$ cat src/rtl/instr_encoder_pkg.sv
// Shared definitions for the 9-bit CPU program loader: opcodes, function codes,
// command kinds, encoder states and the instruction-word packing helpers.
package instr_encoder_pkg;

    localparam logic [4:0] OP_VALL       = 5'h00;
    localparam logic [4:0] OP_VALH       = 5'h01;
    localparam logic [4:0] OP_INCR       = 5'h12;
    localparam logic [4:0] OP_UNASSIGNED = 5'h18;
    localparam logic [4:0] OP_FUNC       = 5'h1F;
    localparam logic [3:0] FN_DNE        = 4'hF;

    typedef enum logic [1:0] {
        KIND_RAW  = 2'd0,
        KIND_LDI  = 2'd1,
        KIND_END  = 2'd2,
        KIND_RSVD = 2'd3
    } cmd_kind_e;

    typedef enum logic [1:0] {
        ST_IDLE   = 2'd0,
        ST_ACCEPT = 2'd1,
        ST_WR_HI  = 2'd2,
        ST_DONE   = 2'd3
    } enc_state_e;

    function automatic logic [8:0] pack_word(input logic [4:0] op, input logic [3:0] arg);
        return {op, arg};
    endfunction

    // Opcodes a RAW command may not carry: unassigned, or immediates that must go via LDI.
    function automatic logic raw_op_illegal(input logic [4:0] op);
        return (op == OP_UNASSIGNED) || (op == OP_VALL) || (op == OP_VALH);
    endfunction

endpackage

$ cat src/rtl/instr_encoder_if.sv
// Command handshake and instruction-memory write bus of the program loader.
interface instr_encoder_if #(parameter int ADDR_W = 8);

    logic              cmd_valid;
    logic              cmd_ready;
    logic [1:0]        cmd_kind;
    logic [4:0]        cmd_op;
    logic [3:0]        cmd_arg;
    logic [7:0]        cmd_imm;
    logic              mem_we;
    logic [ADDR_W-1:0] mem_addr;
    logic [8:0]        mem_wdata;

    modport master (
        output cmd_valid, cmd_kind, cmd_op, cmd_arg, cmd_imm,
        input  cmd_ready, mem_we, mem_addr, mem_wdata
    );

    modport slave (
        input  cmd_valid, cmd_kind, cmd_op, cmd_arg, cmd_imm,
        output cmd_ready, mem_we, mem_addr, mem_wdata
    );

endinterface

$ cat src/rtl/instr_encoder.sv
// Program-loader back end: packs encode commands into 9-bit words and writes them to memory.
// Optional build macro INSTR_ENC_CHECK_EN rejects RAW words with illegal opcodes.
module instr_encoder
    import instr_encoder_pkg::*;
#(
    parameter int ADDR_W = 8
) (
    input  logic              clk,
    input  logic              reset,
    input  logic              start,
    input  logic [ADDR_W-1:0] start_addr,
    instr_encoder_if.slave    cmd,
    output logic              busy,
    output logic              done,
    output logic              ovf,
    output logic              err
);

    localparam logic [ADDR_W-1:0] ADDR_ONE  = {{(ADDR_W-1){1'b0}}, 1'b1};
    localparam logic [ADDR_W-1:0] ADDR_LAST = {ADDR_W{1'b1}};

    enc_state_e        state_r, state_n;
    logic [ADDR_W-1:0] addr_r, addr_n;
    logic [ADDR_W-1:0] waddr_r, waddr_n;
    logic              we_r, we_n;
    logic [8:0]        wdata_r, wdata_n;
    logic              ovf_r, ovf_n;
    logic              err_r, err_n;
    logic [3:0]        imm_hi_r, imm_hi_n;
    logic              last_s;
    logic              raw_reject_s;
    cmd_kind_e         kind_s;

    assign kind_s = cmd_kind_e'(cmd.cmd_kind);
    assign last_s = (addr_r == ADDR_LAST);

`ifdef INSTR_ENC_CHECK_EN
    assign raw_reject_s = raw_op_illegal(cmd.cmd_op);
`else
    assign raw_reject_s = 1'b0;
`endif

    // Next-state, address counter and write-register logic.
    always_comb begin
        state_n  = state_r;
        addr_n   = addr_r;
        waddr_n  = waddr_r;
        we_n     = 1'b0;
        wdata_n  = wdata_r;
        ovf_n    = ovf_r;
        err_n    = 1'b0;
        imm_hi_n = imm_hi_r;
        case (state_r)
            ST_IDLE, ST_DONE: begin
                if (start) begin
                    state_n = ST_ACCEPT;
                    addr_n  = start_addr;
                    ovf_n   = 1'b0;
                end else begin
                    state_n = state_r;
                end
            end
            ST_ACCEPT: begin
                if (cmd.cmd_valid) begin
                    case (kind_s)
                        KIND_RAW: begin
                            if (raw_reject_s) begin
                                err_n = 1'b1;
                            end else begin
                                we_n    = 1'b1;
                                waddr_n = addr_r;
                                wdata_n = pack_word(cmd.cmd_op, cmd.cmd_arg);
                                if (last_s) begin
                                    ovf_n   = 1'b1;
                                    state_n = ST_DONE;
                                end else begin
                                    addr_n = addr_r + ADDR_ONE;
                                end
                            end
                        end
                        KIND_LDI: begin
                            we_n     = 1'b1;
                            waddr_n  = addr_r;
                            wdata_n  = pack_word(OP_VALL, cmd.cmd_imm[3:0]);
                            imm_hi_n = cmd.cmd_imm[7:4];
                            // No room for the high word: drop it and terminate.
                            if (last_s) begin
                                ovf_n   = 1'b1;
                                state_n = ST_DONE;
                            end else begin
                                addr_n  = addr_r + ADDR_ONE;
                                state_n = ST_WR_HI;
                            end
                        end
                        KIND_END: begin
                            we_n    = 1'b1;
                            waddr_n = addr_r;
                            wdata_n = pack_word(OP_FUNC, FN_DNE);
                            state_n = ST_DONE;
                            if (last_s) begin
                                addr_n = addr_r;
                            end else begin
                                addr_n = addr_r + ADDR_ONE;
                            end
                        end
                        default: begin
                            err_n = 1'b1;
                        end
                    endcase
                end else begin
                    state_n = ST_ACCEPT;
                end
            end
            ST_WR_HI: begin
                we_n    = 1'b1;
                waddr_n = addr_r;
                wdata_n = pack_word(OP_VALH, imm_hi_r);
                if (last_s) begin
                    ovf_n   = 1'b1;
                    state_n = ST_DONE;
                end else begin
                    addr_n  = addr_r + ADDR_ONE;
                    state_n = ST_ACCEPT;
                end
            end
            default: begin
                state_n = ST_IDLE;
            end
        endcase
    end

    // State and output registers.
    always_ff @(posedge clk or posedge reset) begin
        if (reset) begin
            state_r  <= ST_IDLE;
            addr_r   <= {ADDR_W{1'b0}};
            waddr_r  <= {ADDR_W{1'b0}};
            we_r     <= 1'b0;
            wdata_r  <= 9'h000;
            ovf_r    <= 1'b0;
            err_r    <= 1'b0;
            imm_hi_r <= 4'h0;
        end else begin
            state_r  <= state_n;
            addr_r   <= addr_n;
            waddr_r  <= waddr_n;
            we_r     <= we_n;
            wdata_r  <= wdata_n;
            ovf_r    <= ovf_n;
            err_r    <= err_n;
            imm_hi_r <= imm_hi_n;
        end
    end

    assign cmd.cmd_ready = (state_r == ST_ACCEPT);
    assign cmd.mem_we    = we_r;
    assign cmd.mem_addr  = waddr_r;
    assign cmd.mem_wdata = wdata_r;
    assign busy          = (state_r == ST_ACCEPT) || (state_r == ST_WR_HI);
    assign done          = (state_r == ST_DONE);
    assign ovf           = ovf_r;
    assign err           = err_r;

endmodule

$ cat src/flat_wrapper.sv
// flat-port wrapper written by rule: the top's interface ports become plain ports
module instr_encoder_flat import instr_encoder_pkg::*;
#(
    parameter int ADDR_W = 8
)
  (clk, reset, start, start_addr, busy, done, ovf, err, cmd_cmd_valid, cmd_cmd_kind, cmd_cmd_op, cmd_cmd_arg, cmd_cmd_imm, cmd_cmd_ready, cmd_mem_we, cmd_mem_addr, cmd_mem_wdata);
  instr_encoder_if #(.ADDR_W(ADDR_W)) cmd_i ();
  input  logic clk;
  input  logic reset;
  input  logic start;
  input  logic [ADDR_W-1:0] start_addr;
  output logic busy;
  output logic done;
  output logic ovf;
  output logic err;
  input wire logic [$bits(cmd_i.cmd_valid)-1:0] cmd_cmd_valid;
  input wire logic [$bits(cmd_i.cmd_kind)-1:0] cmd_cmd_kind;
  input wire logic [$bits(cmd_i.cmd_op)-1:0] cmd_cmd_op;
  input wire logic [$bits(cmd_i.cmd_arg)-1:0] cmd_cmd_arg;
  input wire logic [$bits(cmd_i.cmd_imm)-1:0] cmd_cmd_imm;
  output wire logic [$bits(cmd_i.cmd_ready)-1:0] cmd_cmd_ready;
  output wire logic [$bits(cmd_i.mem_we)-1:0] cmd_mem_we;
  output wire logic [$bits(cmd_i.mem_addr)-1:0] cmd_mem_addr;
  output wire logic [$bits(cmd_i.mem_wdata)-1:0] cmd_mem_wdata;
  assign cmd_i.cmd_valid = cmd_cmd_valid;
  assign cmd_i.cmd_kind = cmd_cmd_kind;
  assign cmd_i.cmd_op = cmd_cmd_op;
  assign cmd_i.cmd_arg = cmd_cmd_arg;
  assign cmd_i.cmd_imm = cmd_cmd_imm;
  assign cmd_cmd_ready = cmd_i.cmd_ready;
  assign cmd_mem_we = cmd_i.mem_we;
  assign cmd_mem_addr = cmd_i.mem_addr;
  assign cmd_mem_wdata = cmd_i.mem_wdata;
  instr_encoder #(.ADDR_W(ADDR_W)) u_core (.clk(clk), .reset(reset), .start(start), .start_addr(start_addr), .cmd(cmd_i), .busy(busy), .done(done), .ovf(ovf), .err(err));
endmodule
$ cat config.mk
export PLATFORM = asap7
export DESIGN_NAME = instr_encoder_flat
export DESIGN_NICKNAME = d
export VERILOG_FILES = /design/src/rtl/instr_encoder_pkg.sv /design/src/rtl/instr_encoder_if.sv /design/src/rtl/instr_encoder.sv /design/src/flat_wrapper.sv
export SDC_FILE = /design/constraint.sdc
export NUM_CORES = 1
export LEC_CHECK = 0
export BUFFER_PORTS_ARGS = -buffer_cell BUFx3_ASAP7_75t_R
export CAP_MARGIN = 20
export CELL_PAD_IN_SITES_DETAIL_PLACEMENT = 0
export CELL_PAD_IN_SITES_GLOBAL_PLACEMENT = 2
export CORE_ASPECT_RATIO = 1.25
export CORE_MARGIN = 2
export CORE_UTILIZATION = 32
export CORNER = TC
export DETAILED_ROUTE_END_ITERATION = 7
export GPL_TIMING_DRIVEN = 0
export PLACE_DENSITY_LB_ADDON = 0.25
export SETUP_SLACK_MARGIN = 2.0
export SLEW_MARGIN = 20
export SYNTH_ARGS = -nofsm -noshare
export SYNTH_HDL_FRONTEND = slang
export SYNTH_SLANG_ARGS = --single-unit
$ cat constraint.sdc
# times in ps, capacitances in fF
create_clock -name clk -period 270 [get_ports clk]
set_input_delay 67.5 -clock clk [delete_from_list [all_inputs] [get_ports clk]]
set_output_delay 67.5 -clock clk [all_outputs]
set_load 1 [all_outputs]
Yosys cells after proc, flatten, opt, wreduce, memory -nomap -nowiden. Index checks and enable logic that the tools add are counted.

Output and inout bits: 23. Register bits: 34. Logic and storage cells: 64. Bits of input ports: 31.

Multiplexer cells: 29. Add/sub/neg operators: 1. Equality and inequality tests: 13. Reduce and logical (&&, ||, !) cells: 13.

Operators with widths (number): 8-bit two-way mux (6); 9-bit case mux with 3 select lines (1); 8-bit case mux with 3 select lines (1); 9-bit case mux with 2 select lines (1); 3-bit AND reduction (6); 8-bit case mux with 2 select lines (1); 2-bit case mux with 3 select lines (2); 1-bit two-way mux (10); 9-bit two-way mux (1); 8-bit by 1-bit adder with 8-bit output (second input constant) (1); 8-bit == test (second input constant) (1); 2-bit two-way mux (4); 2-bit != test (second input constant) (4); 2-bit == test (second input constant) (3); 5-bit by 2-bit != test with 1-bit output (second input constant) (1); 2-bit by 1-bit == test with 1-bit output (second input constant) (2); 2-bit logical NOT (2); 4-bit by 1-bit != test with 1-bit output (second input constant) (1); 4-bit by 3-bit != test with 1-bit output (second input constant) (1); 2-bit OR reduction (2); 1-bit case mux with 3 select lines (1); 3-bit OR reduction (1); 1-bit case mux with 2 select lines (1); 2-bit nonzero test (1); 1-bit logical OR (1).

Depth between registers and ports, before layout. Gate-level depths: netlist of the first run.

Depth in word-level cells: 5. Gate-level depth with buffers: 7.

Least setup slack after synthesis of the first run. OpenSTA, ideal clock, no wires.

Kind: flip-flop to flip-flop. From: register u_core.addr_r[1]. To: register u_core.addr_r[6]. Arrival: 243.9 ps. Stages on the path, launching flop included: 6. Path slack: -2.6 ps. Clock period less this slack: 272.6 ps. Cell sequence: DFFASRHQNx1 > OR5x1 > BUFx6f > OR4x2 > AND3x2 > AOI221x1.

Longest elaborated chain between the ends: 5. Elaborated cells between the ends (all ways): 6. Classes of those cells: add/sub (1); eq/ne (1); mux (4).

Ends and longest elaborated chain: start: declaration (RTL line instr_encoder.sv:23) `logic [ADDR_W-1:0] addr_r, addr_n;`; start signal: assignment (RTL line instr_encoder.sv:136) `addr_r <= {ADDR_W{1'b0}};`; start signal: assignment (RTL line instr_encoder.sv:145) `addr_r <= addr_n;`; 8-bit by 1-bit adder with 8-bit output or 8-bit == test (tied branches); 8-bit two-way mux *; 8-bit two-way mux; 8-bit two-way mux (RTL line instr_encoder.sv:64) `if (cmd.cmd_valid) begin`; 8-bit case mux with 3 select lines * (RTL line instr_encoder.sv:53) `case (state_r)`.

Every way passes the cells marked *; elsewhere a longest branch is shown, timed or not. The select of a mux whose other input is x is not followed. A chain may end at the register's enable or synchronous reset.

Worst setup path in the final report of the first run.
From: register u_core.state_r[0]. To: output port cmd_cmd_ready.

Longest elaborated chain between the ends: 1.

Ends and longest elaborated chain: start: declaration (RTL line instr_encoder.sv:22) `enc_state_e state_r, state_n;`; start signal: assignment (RTL line instr_encoder.sv:144) `state_r <= state_n;`; 2-bit by 1-bit == test with 1-bit output (RTL line instr_encoder.sv:155) `assign cmd.cmd_ready = (state_r == ST_ACCEPT);`; end: declaration (RTL line flat_wrapper.sv:21) `output wire logic [$bits(cmd_i.cmd_ready)-1:0] cmd_cmd_ready;`.

No other way between the ends.

==> metrics.txt, run 1 <==
crit path kind=register to output pin; Max Freq=3.609 GHz; DRT antenna net count=0; net switching power=0.2761 mW; required time of the critical path=203 ps; later-pin clock latency in the skew report=55 ps; status=complete, but fails checks; # setup viols final=2; Levels on crit path=5; slowest stage delay, CP=74 ps; CP Max Fanout=3; RSZ-0062 raised after global routing=true; nets=363; Sink Count=34; CTS root buf=BUFx2; Period minus WS final=277.1 ps; Area Overhead vs Synth=37.78%; share of layout cells above drive strength 1=0.4414; Setup TNS=-13.67 ps; Detailed Place HPWL=593.9 um; CP Launch Type=register; post-route cell area=41.74 um2; Core Footprint=90.98 um2; DP Area=38.59 um2; vias in the first global route=2278; # port buffers=52; Sw Ratio=0.3764; delay-heaviest family, CP=flip-flops; first-pass GRT wire length=1200 um; drt wl/cell=1.888 um; Post-Route WL=776 um; Worst setup EP type=output pin; count of different cell masters after synthesis=38; Critical-path top delay cell=DFFASRHQNx1; cts bufs inserted=5; Final Cycle Share=1.026; Initial DRC Count=76; Slew Limit Fails=0; FF+latch count, synth=34; Gate power share=0.531; Hold Crit Depth=3; Rows=39; failing checks=setup timing; hold crit path type=primary input to register; Synth async-reset ratio=1.000; maxcap violations=0; CP Cell Sequence=BUFx3 > INVx3 > NAND2x2 > INVx2 > BUFx3; die area=189.0 um2; Clock transition at path regs=39 ps; Max Buffers Root-to-Sink=2; H-tree depth=2; critical path buffer and inverter count=4; Pwr Density=17580 nW/um2; Leakage Power=30.88 nW; diode count=0; Layout Utilization=0.4588; relative slew slack=0.5036; CP dominant cell by count=BUFx3; Die Y=14.88 um; Worst R2R Path Depth=7; GRT Resource Usage Total=0.04968; IO Pins=54; Max VDD drop=3591 uV; ys flop type=DFFASRHQNx1; internal power=0.4575 mW; First-pass DRT Iterations=4; yosys warns=1; TritonCTS clock tree=done; Seq/Total Area, Yosys=0.4254; DR vias=2425; Clock Power Share=0.112; initial core utilization=0.3330; synthesized cell area=30.30 um2; largest net degree at the start of global routing=35; DR vias/cell=5.900; Layout Skew=6.084 ps; Reg power frac=0.357; Final WS setup=-7.121 ps; GR Overflow Total=0; Slew @ Worst Pin=158.8 ps; GP Congestion=0.5509; Synth Instances=221; Die X=12.70 um; WP data arrival=210 ps; Avg Inst Size Synth=0.1371 um2; DRC=0; final-report hold violation count=0
[power groups by stage]
stage | combinational, mW | sequential, mW | clock (mW)
finish | 0.389 | 0.262 | 0.0821
global route | 0.411 | 0.266 | 0.0884
CTS | 0.389 | 0.262 | 0.0843
detailed placement | 0.334 | 0.281 | 0
global placement | 0.333 | 0.281 | 0
floorplan | 0.238 | 0.273 | 0
[final timing paths]
check                      slack [ps]                    from                endpoint
max in group asynchronous         192                   reset              u_core.err
max                                -7       u_core.state_r[0]           cmd_cmd_ready
max reg2reg                         6       u_core.state_r[0]      u_core.imm_hi_r[3]
min                                25           start_addr[3]        u_core.addr_r[3]
min in group asynchronous          36                   reset       u_core.cmd.mem_we
min reg2reg                        55  u_core.cmd.mem_addr[4]  u_core.cmd.mem_addr[4]
[synthesized netlist by cell type (6+ instances only)]
library cell   n  area share
AOI21x1        6       0.023
DFFASRHQNx1   34        0.43
BUFx2         10       0.024
OAI22x1        6       0.029
OA21x2        20       0.067
NAND2x1       16       0.046
AO32x1         6       0.023
OR3x1         13       0.038
AO21x1        11       0.032
INVx1         39       0.056
OA211x2        7       0.027
AND3x1         6       0.017
[worst register-to-register path, stage by stage, from the launching register on]
cell	delay, ps
DFFASRHQNx1	74
BUFx3	31
BUFx6f	21
BUFx6f	19
OR5x1	42
BUFx6f	25
NAND2x1	14
OA21x2	23
[state kept, by name, indices dropped and copies added, names as in the netlist]
register and flops:
u_core.addr_r 8, u_core.imm_hi_r 4, u_core.err 1, u_core.cmd.mem_we 1, u_core.state_r 2, u_core.cmd.mem_addr 8
u_core.cmd.mem_wdata 9, u_core.ovf 1
[cell families after synthesis]
kind of cell / after synthesis / share of synthesized area
other cells: 1 / 0.001444
fa+ha+maj: 5 / 0.02166
xor+xnor: 1 / 0.005294
simple gates: 61 / 0.1949
compound gates: 67 / 0.2603
buf+inv: 52 / 0.09095
flops: 34 / 0.4254
[layout by cell type, fill, tap and decap left out, types with 4 or more instances in the layout]
cell type,count
BUFx6f,5
MAJx2,5
OA21x2,20
OR3x1,13
NOR2x1,4
AND3x1,6
OAI22x1,6
TIEHIx1,34
BUFx2,9
BUFx3,72
NAND2x1,13
AOI21x1,6
AND4x1,4
AO21x1,11
DFFASRHQNx1,34
AO32x1,6
OA211x2,7
INVx1,34
[layer usage]
metal / global-route usage / wire length (um) / vias to the layer above / part of all wire
M7: 0 / 0 / - / 0
M3: 0.1055 / 405 / 106 / 0.52
M4: 0.02165 / 61 / 36 / 0.079
M2: 0.09540 / 273 / 1329 / 0.35
M1: - / - / 954 / -
M6: 0 / 0 / 0 / 0
M5: 0.01842 / 36 / 0 / 0.046
[what timing repair did]
action                                  CTS  global route
hold buffers                              0             0
endpoints found under the setup margin   24            21
gates resized for setup                  21             7
setup buffers                            15             7
pin swaps                                 5             5
[area by class of cell]
| type | count | area (um2) |
|---|---|---|
| inverters | 39 | 1.808 |
| fillers | 552 | 49.24 |
| flip-flops and latches | 34 | 12.89 |
| clock buffers | 5 | 0.3645 |
| clock inverters | 3 | 0.2479 |
| multi-input cells | 134 | 15.00 |
| plain buffers | 10 | 1.021 |
| tie cells | 34 | 1.487 |
| well taps | 78 | 2.274 |
| repair buffers | 74 | 6.648 |
[per-stage QoR]
| stage | hold WS [ps] | total power, mW | std cells | worst slack [ps] |
|---|---|---|---|---|
| 2_1_floorplan | 55.98 | 0.5112 | 254 | -2.286 |
| 3_3_place_gp | 57.97 | 0.6137 | 384 | -16.44 |
| 3_5_place_dp | 58.13 | 0.6150 | 384 | -17.30 |
| 4_1_cts | 23.63 | 0.7351 | 407 | -17.92 |
| 5_1_grt | 21.95 | 0.7657 | 411 | -17.27 |
| 6_report | 24.70 | 0.7337 | 411 | -7.121 |
Power figures use the tool's default switching activity.
==> run 2: changes to the inputs <==
--- a/config.mk
+++ b/config.mk
@@ -5,12 +5,13 @@
 export SDC_FILE = /design/constraint.sdc
 export NUM_CORES = 1
 export LEC_CHECK = 0
-export BUFFER_PORTS_ARGS = -buffer_cell BUFx3_ASAP7_75t_R
+export ABC_AREA = 1
+export BUFFER_PORTS_ARGS = -buffer_cell BUFx4_ASAP7_75t_R
 export CAP_MARGIN = 20
 export CELL_PAD_IN_SITES_DETAIL_PLACEMENT = 0
 export CELL_PAD_IN_SITES_GLOBAL_PLACEMENT = 2
 export CORE_ASPECT_RATIO = 1.25
-export CORE_MARGIN = 2
+export CORE_MARGIN = 1.5
 export CORE_UTILIZATION = 32
 export CORNER = TC
 export DETAILED_ROUTE_END_ITERATION = 7
==> run 2 against run 1 <==
The run still ends with setup timing unresolved; critical path type unchanged; die area is 12% lower; total power grew 44%; sequential power is 3% higher.
==> metrics.txt, run 2 <==
status=complete, but fails checks; failing checks=setup timing; # port buffers=53 (+1.9%); required time of the critical path=203 ps (about the same); Max Freq=3.576 GHz (-0.89%); Slew @ Worst Pin=159.6 ps (+0.7603 ps); CP Max Fanout=2 (-1); CP Launch Type=register; relative slew slack=0.5013 (-0.002376); WP data arrival=212 ps (+2 ps); cts hold-fix bufs=0 (unchanged); most numerous cell in the Yosys netlist=INVx1; FF+latch count, synth=34 (unchanged); Core Footprint=95.06 um2 (+4.5%); Max Buffers Root-to-Sink=2 (unchanged); First-pass DRT Iterations=3 (-1); final-report hold violation count=0 (unchanged); Synth Instances=240 (+8.6%); synth top area cells=DFFASRHQNx1 41%, AO21x1 8.1%, NOR2x1 7.8%; DR vias/cell=5.311 (-10%); CP Cell Sequence=BUFx12 > XOR2x1 > BUFx6f > BUFx6f; Initial DRC Count=43 (-43%); yosys warns=1 (unchanged); post-route cell area=44.63 um2 (+6.9%); Seq/Total Area, Yosys=0.4112 (-0.01425); count of different cell masters after synthesis=29 (-24%); DRT antenna net count=0 (unchanged); H-tree depth=2 (unchanged); Synth async-reset ratio=1.000 (unchanged); total power=1.053 mW (+44%); synthesized cell area=31.35 um2 (+3.5%); first-pass GRT wire length=1050 um (-13%); area of the multi-input gates=15.44 um2 (+2.9%); Layout Skew=3.403 ps (-2.681 ps); Synth top area share=0.4112 (-0.01425); largest net degree at the start of global routing=35 (unchanged); diode count=0 (unchanged); Leakage Power=33.74 nW (+9.3%); # setup viols final=8 (+6); Max VDD drop=4904 uV (+37%); DR vias=2305 (-4.9%); slowest stage delay, CP=62 ps (-12 ps); Levels on crit path=4 (-1); CP dominant cell by count=BUFx6f; Fillers=596 (+8.0%); Critical-path top delay cell=DFFASRHQNx1; Final Cycle Share=1.036 (+0.009228); vias in the first global route=2224 (-2.4%); Hold Crit Depth=3 (unchanged); Final WS setup=-9.612 ps (-2.492 ps); GR Overflow Total=0 (unchanged); Yosys top cell by area=DFFASRHQNx1; drt wl/cell=1.583 um (-16%); DRC=0 (unchanged); ys flop type=DFFASRHQNx1; most frequent cells in the layout=55 x BUFx4, 45 x INVx1, 34 x DFFASRHQNx1, 34 x TIEHIx1, 29 x AO21x1; Area Overhead vs Synth=42.37%; DP Area=40.55 um2 (+5.1%); Worst setup EP type=output pin; Avg Inst Size Synth=0.1306 um2 (-4.7%); IO Pins=54 (unchanged); Rows=40 (+2.6%); Sequential cell area=12.89 um2 (unchanged); maxcap violations=0 (unchanged); Period minus WS final=279.6 ps (+2.492 ps); Clock transition at path regs=23 ps (-16 ps); Detailed Place HPWL=523 um (-12%); TritonCTS clock tree=done; initial core utilization=0.3298 (-0.003258); Die X=11.85 um (-6.7%); crit path kind=register to output pin; GRT Resource Usage Total=0.05102 (+0.001333); Pwr Density=23600 nW/um2 (+34%); RSZ-0062 raised after global routing=true; cts bufs inserted=5 (unchanged); CTS root buf=BUFx4; nets=384 (+5.8%); Slew Limit Fails=0 (unchanged); Worst R2R Path Depth=10 (+3); hold crit path type=primary input to register; Die Y=14.07 um (-5.5%); critical path buffer and inverter count=3 (-1); Post-synth top cells=46 x INVx1, 34 x DFFASRHQNx1, 29 x AO21x1; Post-Route WL=687 um (-11%); most common cell after layout, fill and taps aside=BUFx4; die area=166.7 um2 (-12%); share of layout cells above drive strength 1=0.3531 (-0.08833); later-pin clock latency in the skew report=55 ps (about the same); delay-heaviest family, CP=buffers and inverters; max reg flops=9 (unchanged); GP Congestion=0.5354 (-2.8%); Sink Count=34 (unchanged)
[run 2: worst min-delay path: stages]
cell,delay [ps]
BUFx4,22
AOI22x1,12
OAI21x1,9
[run 2: cells by family (layout without fill, tap and decap cells)]
logic type                count (synthesis)  after routing  synth area share
xor gates and xnor gates                  6              6           0.03163
AOI/OAI and AO/OA                        63             63            0.2102
buffers and inverters                    58            139            0.1098
DFF                                      34             34            0.4112
and+or+nand+nor                          78             78            0.2358
other                                     1             34          0.001395
[run 2: what timing repair did]
action / CTS / global route
pin swaps: 11 / 8
gates resized for setup: 13 / 18
setup endpoints to repair: 2 / 28
cloned: 0 / 2
setup buffers: 7 / 11
[run 2: layout make-up]
cell class | count | area share
multi-input cells | 147 | 0.3460
well taps | 80 | 0.05227
flip-flops and latches | 34 | 0.2888
tie cells | 34 | 0.03332
repair buffers | 73 | 0.1790
inverters | 50 | 0.05390
clock buffers | 8 | 0.02156
plain buffers | 8 | 0.02516
[run 2: worst paths after layout]
path | end | start | slack, ps
min in group asynchronous | u_core.cmd.mem_we | reset | 47
max | busy | u_core.state_r[1] | -10
min reg2reg | u_core.addr_r[2] | u_core.addr_r[2] | 62
max reg2reg | u_core.cmd.mem_wdata[6] | u_core.state_r[1] | -8
max in group asynchronous | u_core.addr_r[3] | reset | 186
min | u_core.addr_r[4] | start_addr[4] | 38
[run 2: metal layers]
| metal | routed length, um | up-vias | global-route usage | share of wire |
|---|---|---|---|---|
| M1 | - | 936 | - | - |
| M2 | 254 | 1243 | 0.09796 | 0.37 |
| M3 | 358 | 87 | 0.1087 | 0.52 |
| M4 | 40 | 39 | 0.01994 | 0.058 |
| M5 | 34 | 0 | 0.02195 | 0.049 |
| M6 | 0 | 0 | 0 | 0 |
| M7 | 0 | - | 0 | 0 |
[run 2: where the power goes]
part           internal [mW]  leakage (nW)  total [mW]  switching (mW)
Clock                 0.0648          1.21       0.117          0.0525
Sequential             0.235          5.81       0.271          0.0360
Combinational          0.348          26.7       0.665           0.317
Total                  0.648          33.7        1.05           0.405
[run 2: metrics by stage]
| step | TNS [ps] | hold slack, ps | util | std cells | setup WS (ps) |
|---|---|---|---|---|---|
| after floorplan | 0 | 60.00 | - | 273 | 23.23 |
| after global placement | 0 | 62.90 | 0.4264 | 406 | 4.765 |
| after detailed placement | 0 | 63.02 | 0.4265 | 406 | 2.665 |
| after CTS | -15.65 | 36.55 | 0.4479 | 421 | -10.96 |
| after global routing | -204.1 | 35.07 | 0.4695 | 434 | -16.98 |
| final | -45.58 | 38.25 | 0.4695 | 434 | -9.612 |
==> run 3: changes to the inputs <==
==> constraint.sdc (replaced) <==
# times in ps, capacitances in fF
create_clock -name clk -period 239 [get_ports clk]
set_input_delay 59.75 -clock clk [delete_from_list [all_inputs] [get_ports clk]]
set_output_delay 59.75 -clock clk [all_outputs]
set_load 1 [all_outputs]
==> run 3 against run 2 <==
The run still ends with setup timing unresolved; final area is 0.39% lower; wire length is 2.3% lower; critical endpoint unchanged; sequential share of layout area is 0.11 points higher; non-clock buffer count stayed put; cell count stayed put; largest power group unchanged; sequential power is 14% higher; combinational power is 9.2% higher; global-route usage is 0.077 points higher; via count hardly changed; clock-buffer cell count is 1 lower.
==> metrics.txt, run 3 (synthesis gave the netlist of run 2 again) <==
final-report hold violation count=0 (unchanged); IO Pins=54 (unchanged); Slew @ Worst Pin=153.7 ps (-5.907 ps); Post-Route WL=671 um (-2.3%); Max Freq=3.674 GHz; DRC=0 (unchanged); drt wl/cell=1.546 um (-2.3%); # port buffers=53 (unchanged); Sw Ratio=0.3877 (+0.002961); DR vias=2303 (-0.087%); die area=166.7 um2 (unchanged); delay-heaviest family, CP=buffers and inverters; R2R Path Start=u_core.state_r[1]; Critical-path top delay cell=DFFASRHQNx1; Die X=11.85 um (unchanged); TritonCTS clock tree=done; Period minus WS final=272.2 ps; GP Congestion=0.5249 (-2.0%); Max Buffers Root-to-Sink=2 (unchanged); reg2reg end=u_core.cmd.mem_wdata[8]; CP Launch Type=register; Reg power frac=0.264 (+0.007); internal power=0.7136 mW (+10%); max reg flops=9 (unchanged); slowest stage delay, CP=63 ps (about the same); initial core utilization=0.3298 (unchanged); Pwr Density=26220 nW/um2 (+11%); First-pass DRT Iterations=3 (unchanged); WP data arrival=212 ps (about the same); H-tree depth=2 (unchanged); Final Cycle Share=1.139; Hold Crit Depth=2 (-1); Setup TNS=-616.1 ps (-570.5 ps); cts bufs inserted=5 (unchanged); failing checks=setup timing; net switching power=0.4520 mW (+12%); Detailed Place HPWL=517.9 um (-0.98%); vias in the first global route=2319 (+4.3%); RSZ-0062 raised after global routing=true; Layout Skew=2.963 ps (-0.4398 ps); Rows=40 (unchanged); GR Overflow Total=0 (unchanged); CP Max Fanout=4 (+2); crit path kind=register to output pin; required time of the critical path=179 ps (-23 ps); Setup crit start=u_core.state_r[1]; CP Cell Sequence=BUFx12 > XOR2x1 > BUFx6f > BUFx6f; # setup viols final=31 (+23); Worst R2R Path Depth=10 (unchanged); Initial DRC Count=45 (+4.7%); status=complete, but fails checks; Max VDD drop=4986 uV (+1.7%); Gate power share=0.622 (-0.009); Die Y=14.07 um (unchanged); most common cell after layout, fill and taps aside=BUFx4; cell total after placement=406 (unchanged); Slew Limit Fails=0 (unchanged); maxcap violations=0 (unchanged); Hold Path Sink=u_core.imm_hi_r[3]; Area Overhead vs Synth=41.81%; GRT Resource Usage Total=0.05179 (+0.0007705); setup slack at placement=-27.19 ps (-29.86 ps); Leakage Power=33.70 nW (about the same); Layout Utilization=0.4676 (-0.001841); fin cells=434 (unchanged); nets=384 (unchanged); hold crit path type=primary input to register; most frequent cells in the layout=56 x BUFx4, 43 x INVx1, 34 x DFFASRHQNx1, 34 x TIEHIx1, 29 x AO21x1; share of layout cells above drive strength 1=0.3588 (+0.005650); Core Footprint=95.06 um2 (unchanged); CTS root buf=BUFx4; Clock Power Share=0.114 (+0.003); DRT antenna net count=0 (unchanged); r2r setup slk=-28 ps (-20 ps); Sink Count=34 (unchanged); diode count=0 (unchanged); Clock transition at path regs=22 ps (about the same); CP dominant cell by count=BUFx6f; later-pin clock latency in the skew report=55 ps (about the same); critical path buffer and inverter count=3 (unchanged); largest net degree at the start of global routing=35 (unchanged); Worst Hold Launch=cmd_cmd_imm[7]; relative slew slack=0.5197 (+0.01846); first-pass GRT wire length=1098 um (+4.6%); Worst setup EP type=output pin; Final WS setup=-33.17 ps (-23.55 ps); DR vias/cell=5.306 (about the same)
run 3: changes by cell type in the layout (fill, tap and decap cells not counted), moves of 2 or more:
| cell | before | now |
|---|---|---|
| BUFx2 | 2 | 0 |
| NOR2x2 | 8 | 6 |
| NOR2x1 | 24 | 26 |
| INVx1 | 45 | 43 |
run 3: final cells by class:
| class | count | area, um2 |
|---|---|---|
| Fill cell | 559 | 50.61 |
| Multi-Input combinational cell | 147 | 15.40 |
| Sequential cell | 34 | 12.89 |
| Timing Repair Buffer | 74 | 7.917 |
| Inverter | 50 | 2.406 |
| Tap cell | 80 | 2.333 |
| Tie cell | 34 | 1.487 |
| Buffer | 7 | 1.050 |
| Clock buffer | 7 | 0.8894 |
| Clock inverter | 1 | 0.08748 |
run 3: worst reg2reg max path, stage by stage (launching register included):
cell	delay, ps
DFFASRHQNx1	63
BUFx12	31
BUFx6f	19
BUFx6f	19
NAND2x2	13
AOI21x1	18
NOR2x2	22
INVx4	18
BUFx6f	24
NOR2x1	10
AO21x1	15
run 3: what timing repair did:
item	in CTS	in global routing
resized for setup	14	11
setup buffers	18	1
endpoints found under the setup margin	24	36
gates cloned	1	1
pin swaps	7	7
hold buffers	0	0
run 3: per-layer routing:
layer	routed length, um	vias to the layer above	global-route usage
M1	-	934	-
M2	240	1252	0.1005
M3	353	81	0.1122
M4	41	36	0.01848
M5	36	0	0.02047
M6	0	0	0
M7	0	-	0
run 3: power by group through the flow:
| stage | registers [mW] | clock network, mW | logic [mW] |
|---|---|---|---|
| global route | 0.312 | 0.140 | 0.765 |
| CTS | 0.307 | 0.135 | 0.708 |
| finish | 0.308 | 0.133 | 0.726 |
| global placement | 0.313 | 0 | 0.610 |
| floorplan | 0.309 | 0 | 0.470 |
| detailed placement | 0.314 | 0 | 0.612 |
run 3: worst max path at each step:
| stage | cells past startpoint | endpoint | slack [ps] |
|---|---|---|---|
| 6_report | 4 | busy | -33 |
| 5_1_grt | 4 | busy | -40 |
| 4_1_cts | 4 | busy | -34 |
| 3_5_place_dp | 6 | u_core.addr_r[7] | -27 |
| 3_3_place_gp | 6 | u_core.addr_r[2] | -24 |
| 2_1_floorplan | 7 | u_core.addr_r[2] | -8 |
run 3: metrics by stage:
step / cell area [um2] / total power, mW / hold WS, ps
6_report: 44.45 / 1.166 / 30.09
5_1_grt: 44.45 / 1.217 / 27.96
4_1_cts: 43.87 / 1.149 / 29.08
3_5_place_dp: 40.52 / 0.9256 / 63.60
3_3_place_gp: 40.50 / 0.9229 / 62.81
2_1_floorplan: 32.76 / 0.7793 / 59.90
